### src/rtl/key_debounce.sv
// key_debounce: per-key synchroniser, debouncer and press/release/long-press pulse generator.
// Rev 1.0
`timescale 1ns/1ps
`default_nettype none

module key_debounce #(
   parameter int N_KEYS          = 2,
   parameter int DEBOUNCE_CYCLES = 500000,
   parameter int HOLD_CYCLES     = 50000000
) (
   input  logic              clk,
   input  logic              reset_n,
   input  logic              run_enable,
   input  logic [N_KEYS-1:0] key_n,
   output logic [N_KEYS-1:0] key_state,
   output logic [N_KEYS-1:0] key_press,
   output logic [N_KEYS-1:0] key_release,
   output logic [N_KEYS-1:0] key_long
);

   localparam int DW = $clog2(DEBOUNCE_CYCLES);
   localparam int HW = $clog2(HOLD_CYCLES + 1);

   localparam logic [DW-1:0] DB_LAST   = DW'(DEBOUNCE_CYCLES - 1);
   localparam logic [HW-1:0] HOLD_LAST = HW'(HOLD_CYCLES - 1);
   localparam logic [HW-1:0] HOLD_MAX  = HW'(HOLD_CYCLES);

   typedef enum logic {
      IDLE    = 1'b0,
      PRESSED = 1'b1
   } key_fsm_t;

   for (genvar i = 0; i < N_KEYS; i++) begin : g_key
      logic          sync1;
      logic          sync2;
      key_fsm_t      state;
      logic [DW-1:0] db_cnt;
      logic [HW-1:0] hold_cnt;
      logic          long_done;
      logic          press_q;
      logic          release_q;
      logic          long_q;

      always_ff @(posedge clk or negedge reset_n) begin
         if (!reset_n) begin
            sync1     <= 1'b0;
            sync2     <= 1'b0;
            state     <= IDLE;
            db_cnt    <= '0;
            hold_cnt  <= '0;
            long_done <= 1'b0;
            press_q   <= 1'b0;
            release_q <= 1'b0;
            long_q    <= 1'b0;
         end else if (!run_enable) begin
            sync1     <= 1'b0;
            sync2     <= 1'b0;
            state     <= IDLE;
            db_cnt    <= '0;
            hold_cnt  <= '0;
            long_done <= 1'b0;
            press_q   <= 1'b0;
            release_q <= 1'b0;
            long_q    <= 1'b0;
         end else begin
            sync1     <= ~key_n[i];
            sync2     <= sync1;
            press_q   <= 1'b0;
            release_q <= 1'b0;
            long_q    <= 1'b0;

            // Hold counting first so that an accepted release below overrides it.
            if (state == PRESSED && hold_cnt != HOLD_MAX) begin
               hold_cnt <= hold_cnt + HW'(1);
               if (hold_cnt == HOLD_LAST && !long_done) begin
                  long_q    <= 1'b1;
                  long_done <= 1'b1;
               end
            end

            if (sync2 == (state == PRESSED)) begin
               db_cnt <= '0;
            end else if (db_cnt == DB_LAST) begin
               db_cnt <= '0;
               if (state == IDLE) begin
                  state   <= PRESSED;
                  press_q <= 1'b1;
               end else begin
                  state     <= IDLE;
                  release_q <= 1'b1;
                  hold_cnt  <= '0;
                  long_done <= 1'b0;
                  long_q    <= 1'b0;
               end
            end else begin
               db_cnt <= db_cnt + DW'(1);
            end
         end
      end

      assign key_state[i]   = (state == PRESSED);
      assign key_press[i]   = press_q;
      assign key_release[i] = release_q;
      assign key_long[i]    = long_q;
   end

endmodule

`default_nettype wire

### config.mk
export PLATFORM = ihp-sg13g2
export DESIGN_NAME = key_debounce
export DESIGN_NICKNAME = d
export VERILOG_FILES = /design/src/rtl/key_debounce.sv
export SDC_FILE = /design/constraint.sdc
export NUM_CORES = 1
export LEC_CHECK = 0
export ABC_AREA = 0
export ABC_CLOCK_PERIOD_IN_PS = 2550
export BUFFER_PORTS_ARGS = -buffer_cell sg13g2_buf_2
export CORE_MARGIN = 24
export CORE_UTILIZATION = 45
export DETAILED_ROUTE_END_ITERATION = 6
export GPL_TIMING_DRIVEN = 0
export HOLD_SLACK_MARGIN = 0.1
export MAX_ROUTING_LAYER = Metal4
export PLACE_DENSITY = 0.61
export RECOVER_POWER = 100
export SKIP_CTS_REPAIR_TIMING = 1
export SLEW_MARGIN = 25
export SYNTH_ARGS = -nofsm -noshare
export SYNTH_HDL_FRONTEND = slang
export SYNTH_SLANG_ARGS = --single-unit
### constraint.sdc
create_clock -name clk -period 2.55 [get_ports clk]
set_input_delay 0 -clock clk [delete_from_list [all_inputs] [get_ports clk]]
set_output_delay 0 -clock clk [all_outputs]
set_load 0.05 [all_outputs]
### ihp-sg13g2_excerpts/config.mk
# Excerpt of ihp-sg13g2/config.mk
# The design's config.mk overrides what is set with ?=.
export DONT_USE_CELLS += \
sg13g2_lgcp_1 \
sg13g2_sighold \
sg13g2_slgcp_1 \
sg13g2_dfrbp_2
export IO_PLACER_V ?= Metal2
export IO_PLACER_H ?= Metal3
export CORE_MARGIN ?= 17.5
export PLACE_DENSITY ?= 0.65
export MIN_ROUTING_LAYER    ?= Metal2
export MAX_ROUTING_LAYER    ?= Metal5
### ihp-sg13g2_excerpts/tech.lef
# Excerpt of ihp-sg13g2/lef/sg13g2_tech.lef
LAYER Metal1
  TYPE ROUTING ;
  DIRECTION HORIZONTAL ;
  PITCH 0.42 ;
  WIDTH 0.16 ;
END Metal1
LAYER Metal2
  TYPE ROUTING ;
  DIRECTION VERTICAL ;
  PITCH 0.48 ;
  WIDTH 0.20 ;
END Metal2
LAYER Metal3
  TYPE ROUTING ;
  DIRECTION HORIZONTAL ;
  PITCH 0.42 ;
  WIDTH 0.20 ;
END Metal3
LAYER Metal4
  TYPE ROUTING ;
  DIRECTION VERTICAL ;
  PITCH 0.48 ;
  WIDTH 0.20 ;
END Metal4
LAYER Metal5
  TYPE ROUTING ;
  DIRECTION HORIZONTAL ;
  PITCH 0.42 ;
  WIDTH 0.20 ;
END Metal5
# Excerpt of ihp-sg13g2/lef/sg13g2_stdcell.lef
SITE CoreSite
  CLASS CORE ;
  SIZE 0.48 BY 3.78 ;
END CoreSite
### ihp-sg13g2_excerpts/setRC.tcl
# Excerpt of ihp-sg13g2/setRC.tcl
# Resistance in kohm and capacitance in pF, per um of wire. Final timing uses extracted values instead.
set_layer_rc -layer Metal2 -resistance 2.53519E-03 -capacitance 1.69121E-04
set_layer_rc -layer Metal3 -resistance 1.54329E-03 -capacitance 1.82832E-04
set_layer_rc -layer Metal4 -resistance 6.31424E-04 -capacitance 1.66454E-04
set_layer_rc -layer Metal5 -resistance 6.84051E-04 -capacitance 8.57431E-05
set_wire_rc -signal -resistance 2.07259E-03 -capacitance 1.73072E-04
set_wire_rc -clock -resistance 2.48603E-03 -capacitance 1.44812E-04
### ihp-sg13g2_excerpts/cells.lib
/* An excerpt, not the whole library; the values are those that the flow read. It holds, for a
   selection of cell families, the type with the most instances after synthesis. It also covers part
   of the worst setup path after synthesis. Delay tables are given for some arcs of that path, cut
   to the rows and columns near its slews and loads. Further tables are examples, with their first
   few index points only. Other cells, attributes and tables are omitted. */
/* ihp-sg13g2/lib/sg13g2_stdcell_typ_1p20V_25C.lib */
library (sg13g2_stdcell_typ_1p20V_25C) {
  delay_model : table_lookup;
  capacitive_load_unit (1,pf);
  leakage_power_unit : "1pW";
  time_unit : "1ns";
  voltage_unit : "1V";
  input_threshold_pct_fall : 50;
  input_threshold_pct_rise : 50;
  nom_temperature : 25;
  nom_voltage : 1.2;
  output_threshold_pct_fall : 50;
  output_threshold_pct_rise : 50;
  slew_lower_threshold_pct_fall : 20;
  slew_lower_threshold_pct_rise : 20;
  slew_upper_threshold_pct_fall : 80;
  slew_upper_threshold_pct_rise : 80;
  operating_conditions (sg13g2_stdcell_typ_1p20V_25C) {
    process : 1;
    temperature : 25;
    voltage : 1.2;
  }
  power_lut_template (POWER_7x7ds1) {
    variable_1 : input_transition_time;
    variable_2 : total_output_net_capacitance;
  }
  lu_table_template (TIMING_DELAY_7x7ds1) {
    variable_1 : input_net_transition;
    variable_2 : total_output_net_capacitance;
  }
  power_lut_template (passive_POWER_7x1ds1) {
    variable_1 : input_transition_time;
  }
  cell (sg13g2_and4_1) {
    area : 14.5152;
    pin (X) {
      direction : "output";
      function : "(A*B*C*D)";
      max_capacitance : 0.3;
      timing () {
        related_pin : "B";
        timing_sense : positive_unate;
        timing_type : combinational;
        cell_rise (TIMING_DELAY_7x7ds1) {
          index_1 ("0.0186, 0.0966");
          index_2 ("0.001, 0.0234");
          values ( \
            "0.127583, 0.210797", \
            "0.157046, 0.240545" \
          );
        }
      }
    }
    pin (A) {
      direction : "input";
      capacitance : 0.00236977;
    }
    pin (B) {
      direction : "input";
      capacitance : 0.00249579;
    }
    pin (C) {
      direction : "input";
      capacitance : 0.00249119;
    }
    pin (D) {
      direction : "input";
      capacitance : 0.00249915;
    }
  }
  cell (sg13g2_buf_8) {
    area : 23.5872;
    pin (X) {
      direction : "output";
      function : "A";
      max_capacitance : 2.4;
      timing () {
        related_pin : "A";
        timing_sense : positive_unate;
        timing_type : combinational;
        cell_rise (TIMING_DELAY_7x7ds1) {
          index_1 ("0.0186, 0.0966, 0.174, 0.3294, 0.6408");
          index_2 ("0.001, 0.1872, 0.312");
          values ( \
            "0.0558704, 0.128711, 0.172578", \
            "0.0936785, 0.167695, 0.211413", \
            "0.118276, 0.194256, 0.23788", \
            "0.153844, 0.234287, 0.277558", \
            "0.202884, 0.292883, 0.335451" \
          );
        }
      }
    }
    pin (A) {
      direction : "input";
      capacitance : 0.00856578;
    }
  }
  cell (sg13g2_dfrbpq_1) {
    area : 48.9888;
    cell_leakage_power : 510.516;
    pin (Q) {
      direction : "output";
      function : "IQ";
      max_capacitance : 0.3;
      timing () {
        related_pin : "CLK";
        timing_sense : non_unate;
        timing_type : rising_edge;
        cell_rise (TIMING_DELAY_7x7ds1) {
          index_1 ("0.0186, 0.0966");
          index_2 ("0.001, 0.0234");
          values ( \
            "0.156312, 0.221556", \
            "0.193883, 0.259702" \
          );
        }
      }
    }
    pin (CLK) {
      direction : "input";
      capacitance : 0.00276968;
      internal_power () {
        rise_power (passive_POWER_7x1ds1) {
          index_1 ("0.0186, 0.0966");
          values ( \
            "0.0110468, 0.0106605" \
          );
        }
      }
    }
    pin (D) {
      direction : "input";
      capacitance : 0.00141962;
    }
    pin (RESET_B) {
      direction : "input";
      capacitance : 0.00508666;
    }
    ff (IQ,IQN) {
      clear : "RESET_B'";
      clocked_on : "CLK";
      next_state : "D";
    }
  }
  cell (sg13g2_nor2_1) {
    area : 7.2576;
    cell_leakage_power : 82.9235;
    pin (Y) {
      direction : "output";
      function : "!(A+B)";
      max_capacitance : 0.3;
    }
    pin (A) {
      direction : "input";
      capacitance : 0.00304068;
    }
    pin (B) {
      direction : "input";
      capacitance : 0.00291906;
    }
  }
  cell (sg13g2_o21ai_1) {
    area : 9.072;
    pin (Y) {
      direction : "output";
      function : "!((A1+A2)*B1)";
      max_capacitance : 0.3;
      timing () {
        related_pin : "A1";
        timing_sense : negative_unate;
        timing_type : combinational;
        cell_rise (TIMING_DELAY_7x7ds1) {
          index_1 ("0.0966, 0.174");
          index_2 ("0.001, 0.0234");
          values ( \
            "0.0953483, 0.256032", \
            "0.113884, 0.283765" \
          );
        }
      }
    }
    pin (A1) {
      direction : "input";
      capacitance : 0.00337155;
    }
    pin (A2) {
      direction : "input";
      capacitance : 0.0033406;
    }
    pin (B1) {
      direction : "input";
      capacitance : 0.00320963;
    }
  }
  cell (sg13g2_xor2_1) {
    area : 14.5152;
    cell_leakage_power : 184.817;
    pin (X) {
      direction : "output";
      function : "(A^B)";
      max_capacitance : 0.3;
      internal_power () {
        related_pin : "B";
        rise_power (POWER_7x7ds1) {
          index_1 ("0.0186, 0.0966");
          index_2 ("0.001, 0.0234, 0.039");
          values ( \
            "0.00742155, 0.00698425, 0.00675817", \
            "0.00669373, 0.00663575, 0.00648968" \
          );
        }
      }
    }
    pin (A) {
      direction : "input";
      capacitance : 0.00574527;
    }
    pin (B) {
      direction : "input";
      capacitance : 0.00513561;
    }
  }
}
Use of the excerpt's cells after synthesis

Instances and area:

| cell                          | count | area (um2) |
|---|---|---|
| dfrbpq_1                      | 104   | 5094.8 |
| nor2_1                        | 86    | 624.2 |
| xor2_1                        | 44    | 638.7 |
| o21ai_1                       | 21    | 190.5 |
| and4_1                        | 17    | 246.8 |
| buf_8                         | 6     | 141.5 |
| types not in the excerpt (28) | 322   | 3195.0 |
| total                         | 600   | 10131.4 |

Worst setup path after synthesis, arc by arc

Ideal clock, no wire load.

Path kind: register to register
Launch clock arrival: 0.0000 ns

Arc by arc:

| cell     | arc      | transitions  | input slew (ns) | load (pF) | arc delay (ns) | arrival at the output (ns) |
|---|---|---|---|---|---|---|
| dfrbpq_1 | CLK to Q | rise to rise | 0.0000          | 0.0087    | 0.1698         | 0.1698 |
| buf_8    | A to X   | rise to rise | 0.0467          | 0.0204    | 0.0771         | 0.2469 |
| and4_1   | C to X   | rise to rise | 0.0250          | 0.0087    | 0.1666         | 0.4135 |
| buf_8    | A to X   | rise to rise | 0.0609          | 0.0133    | 0.0812         | 0.4948 |
| and4_1   | B to X   | rise to rise | 0.0223          | 0.0087    | 0.1576         | 0.6524 |
| buf_8    | A to X   | rise to rise | 0.0610          | 0.0180    | 0.0831         | 0.7355 |
| nand4_1  | D to Y   | rise to fall | 0.0245          | 0.0092    | 0.1499         | 0.8854 |
| o21ai_1  | A1 to Y  | fall to rise | 0.1387          | 0.0147    | 0.2066         | 1.0919 |
| buf_8    | A to X   | rise to rise | 0.1845          | 0.0576    | 0.1439         | 1.2358 |
| nor2_2   | A to Y   | rise to fall | 0.0483          | 0.0014    | 0.0339         | 1.2697 |

Arrival: 1.2697 ns
Required time: 2.4309 ns
Slack: 1.1612 ns

==> results.tsv <==
stage	metric	value	unit
run_status	status	finished with violations	
run_status	failing checks	fanout limit	
critical_path	Buf/Inv on CP	5	
layout	most common cell after layout, fill and taps aside	dfrbpq_1	
route	initial DRC count	148	
grt	total global routing overflow	0	
timing	Min Hold Slack	0.186	ns
grt	GR Metal3 Demand/Resource	9.37	%
critical_path	Worst EP required	2.72	ns
placement	I/O Buffers	12	
layout	n_diodes	0	
floorplanning	initial core utilization	45.9	%
route	DRC viols	0	
critical_path	endpoint class of the critical path	register	
timing	final hold vios	0	
route	Avg WL per Cell	24.1	µm
power_and_ir_drop	peak supply drop	5020	µV
synthesis	Synthesized Nets	605	
critical_path	CP peak stage delay	0.41	ns
synthesis	distinct cell type count after synthesis	34	
layout	Design Area, Final	11200	µm²
floorplanning	core area	22100	µm²
worst_hold_path	worst hold path class	input port to register	
layout	most frequent cells in the layout	dfrbpq_1, nor2_1, buf_1, xor2_1, nand4_1	
timing	Slew Limit Fails	0	
synthesis	Synth Cell Area	10100	µm²
timing	max-fanout violation count	1	
placement	post-DP HPWL	12100	µm
timing	Setup Total Neg Slack	0	ns
synthesis	cell type with the largest total area after synthesis	dfrbpq_1	
timing	final setup violation count	0	
layout	fin cells	673	
layout	Area growth syn-to-layout	10.6	%
grt	first-pass GRT wire length	26700	µm
route	via count	4324	
layout	layout filler cell count	1285	
synthesis	synth warn	1	
grt	Metal4 usage	0	%
critical_path	Critical Path AT	2.17	ns
placement	routability congestion estimate	0.587	
timing	Slew HR	73.1	%
clock_network	CTS root buffer	buf_8	
route	1st-pass router iterations	4	
grt	global route hottest layer	Metal2	
critical_path	Critical Path Source Type	register	
route	DRT Wirelength	16200	µm
synthesis	Synth Instances	600	
critical_path	CP cell instances	buf_1 -> buf_1 -> nand4_1 -> buf_1 -> nor4_1 -> buf_1 -> buf_1 -> nand4_1 -> xor2_1 -> nor2_2	
floorplanning	Total Die Area	39200	µm²
synthesis	top cell type's share of synthesized area	50.3	%
clock_network	CTS buffer count	17	
power_and_ir_drop	Leak	0.727	µW
critical_path	critical path class	register to register	
job	max_cap viols	0	
synthesis	synth top area cells	dfrbpq_1, xor2_1, nor2_1, nand4_1, nand3_1	
grt	grt Metal2 use	14.2	%
layout	share of cells above drive strength 1	6.09	%
floorplanning	io pins	13	
clock_network	CTS tree	done	
route	antenna violation net count after detailed routing	0	
floorplanning	Die Ht	198	µm
clock_network	clock transition at the registers of the reported paths	0.03	ns
timing	worst slew pin tran	0.673	ns
synthesis	Yosys reg bits	104	
layout	Storage cell area	5090	µm²
grt	vias in the first global route	4414	
route	vias per std cell	6.42	
floorplanning	Cell Rows	39	
clock_network	CTS max path bufs	2	
placement	Placement Cell Area	10500	µm²
clock_network	worst skew pair latency	0.30	ns
grt	largest net degree at the start of global routing	17	
clock_network	clock sink count	104	
clock_network	H-tree levels	4	
timing	post-layout min period	1.99	ns
timing	clk_skew	0.00606	ns
floorplanning	well tap count	0	
grt	initial antenna violation count	0	
power_and_ir_drop	Pwr Density	332	nW/µm²
placement	Placed Instances	645	
critical_path	CP delay by family, top	buffers and inverters	
grt	global-route usage over all layers	7.98	%
floorplanning	Die W	198	µm
synthesis	register area share after synthesis	50.3	%
timing	unrepaired setup endpoints after global routing	no	
timing	Final Cycle Share	78.1	%
timing	Max Fclk	502	MHz
critical_path	cell mode on critical path	buf_1	
critical_path	Crit-path slowest cell	nor4_1	
layout	nets@finish	672	
layout	area of the multi-input gates	4350	µm²
synthesis	syn_area_per_cell	16.9	µm²
critical_path	CP max FO	8	
==> registers in the layout (all words and copies together), names as in the netlist <==
register / cells
g_key.db_cnt: 38
g_key.hold_cnt: 52
g_key.long_done: 2
g_key.long_q: 2
g_key.press_q: 2
g_key.release_q: 2
g_key.state: 2
g_key.sync1: 2
g_key.sync2: 2
==> worst register-to-register path, stage by stage, from the launching register on <==
cell	delay [ns]
dfrbpq_1	0.18
buf_1	0.10
buf_1	0.17
nand4_1	0.12
buf_1	0.17
nor4_1	0.41
buf_1	0.19
buf_1	0.17
nand4_1	0.17
xor2_1	0.13
nor2_2	0.05
==> worst paths after layout <==
| check | from | end | slack [ns] | depth (start not counted) |
|---|---|---|---|---|
| worst min-delay path | key_n[1] | g_key[1].sync1$_DFF_PN0_ | 0.19 | 3 |
| worst max-delay path | g_key[1].state$_DFFE_PN0P_ | g_key[1].hold_cnt[24]$_DFF_PN0_ | 0.56 | 10 |
| min in group asynchronous | reset_n | g_key[1].release_q$_DFF_PN0_ | 0.23 | 3 |
| worst max register to register | g_key[1].state$_DFFE_PN0P_ | g_key[1].hold_cnt[24]$_DFF_PN0_ | 0.56 | 10 |
| worst min register to register | g_key[0].sync1$_DFF_PN0_ | g_key[0].sync2$_DFF_PN0_ | 0.26 | 1 |
| max in group asynchronous | reset_n | g_key[1].db_cnt[4]$_DFF_PN0_ | 1.76 | 5 |
==> area by class of cell <==
| type | count | share of cell area (%) |
|---|---|---|
| multi-input cells | 422 | 38.8 |
| clock inverters | 8 | 0.388 |
| flip-flops and latches | 104 | 45.5 |
| plain buffers | 51 | 4.11 |
| repair buffers | 48 | 3.40 |
| inverters | 23 | 1.12 |
| clock buffers | 17 | 6.68 |
==> cells by family (layout without fill, tap and decap cells) <==
logic type,Yosys count,in the layout,share of synthesized area [%]
xor gates and xnor gates,65,65,9.31
AOI/OAI and AO/OA,58,58,6.07
DFF,104,104,50.3
muxes,3,3,0.537
buffers and inverters,74,147,6.25
and+or+nand+nor,296,296,27.5
==> metal layers <==
layer | routed length [µm] | up-vias
Metal2 | 8590 | 1988
Metal3 | 7350 | 69
Metal4 | 293 | 0
Metal5 | 0 | -
Metal1 | - | 2267
==> through the flow <==
| stage | worst slack, ns | util, % | power [µW] |
|---|---|---|---|
| 4_1_cts | 0.744 | 51.1 | 3750 |
| 2_1_floorplan | 1.16 | - | 2270 |
| 3_5_place_dp | 0.758 | 47.5 | 2320 |
| 5_1_grt | 0.366 | 50.8 | 3810 |
| 3_3_place_gp | 0.996 | 46.4 | 2310 |
| 6_report | 0.558 | 50.8 | 3720 |
==> synthesized netlist by cell type <==
cell type and n:
a21o_1 19, a21oi_1 11, a21oi_2 2, a22oi_1 5
and2_1 13, and3_1 7, and4_1 17, buf_1 30
buf_2 13, buf_4 2, buf_8 6, dfrbpq_1 104
inv_1 22, inv_2 1, mux2_1 3, nand2_1 33
nand2b_1 8, nand3_1 35, nand3b_1 1, nand4_1 42
nor2_1 86, nor2_2 9, nor2b_1 8, nor2b_2 1
nor3_1 13, nor3_2 1, nor4_1 12, nor4_2 4
o21ai_1 21, or2_1 1, or3_1 2, or4_1 3
xnor2_1 21, xor2_1 44
==> power breakdown <==
| part | switching, µW | internal [µW] | total [µW] |
|---|---|---|---|
| combinational | 56.4 | 22.4 | 78.9 |
| sequential | 2.93 | 2220 | 2220 |
| clock | 472 | 948 | 1420 |
Note: power is estimated with default switching activity, not from simulation.
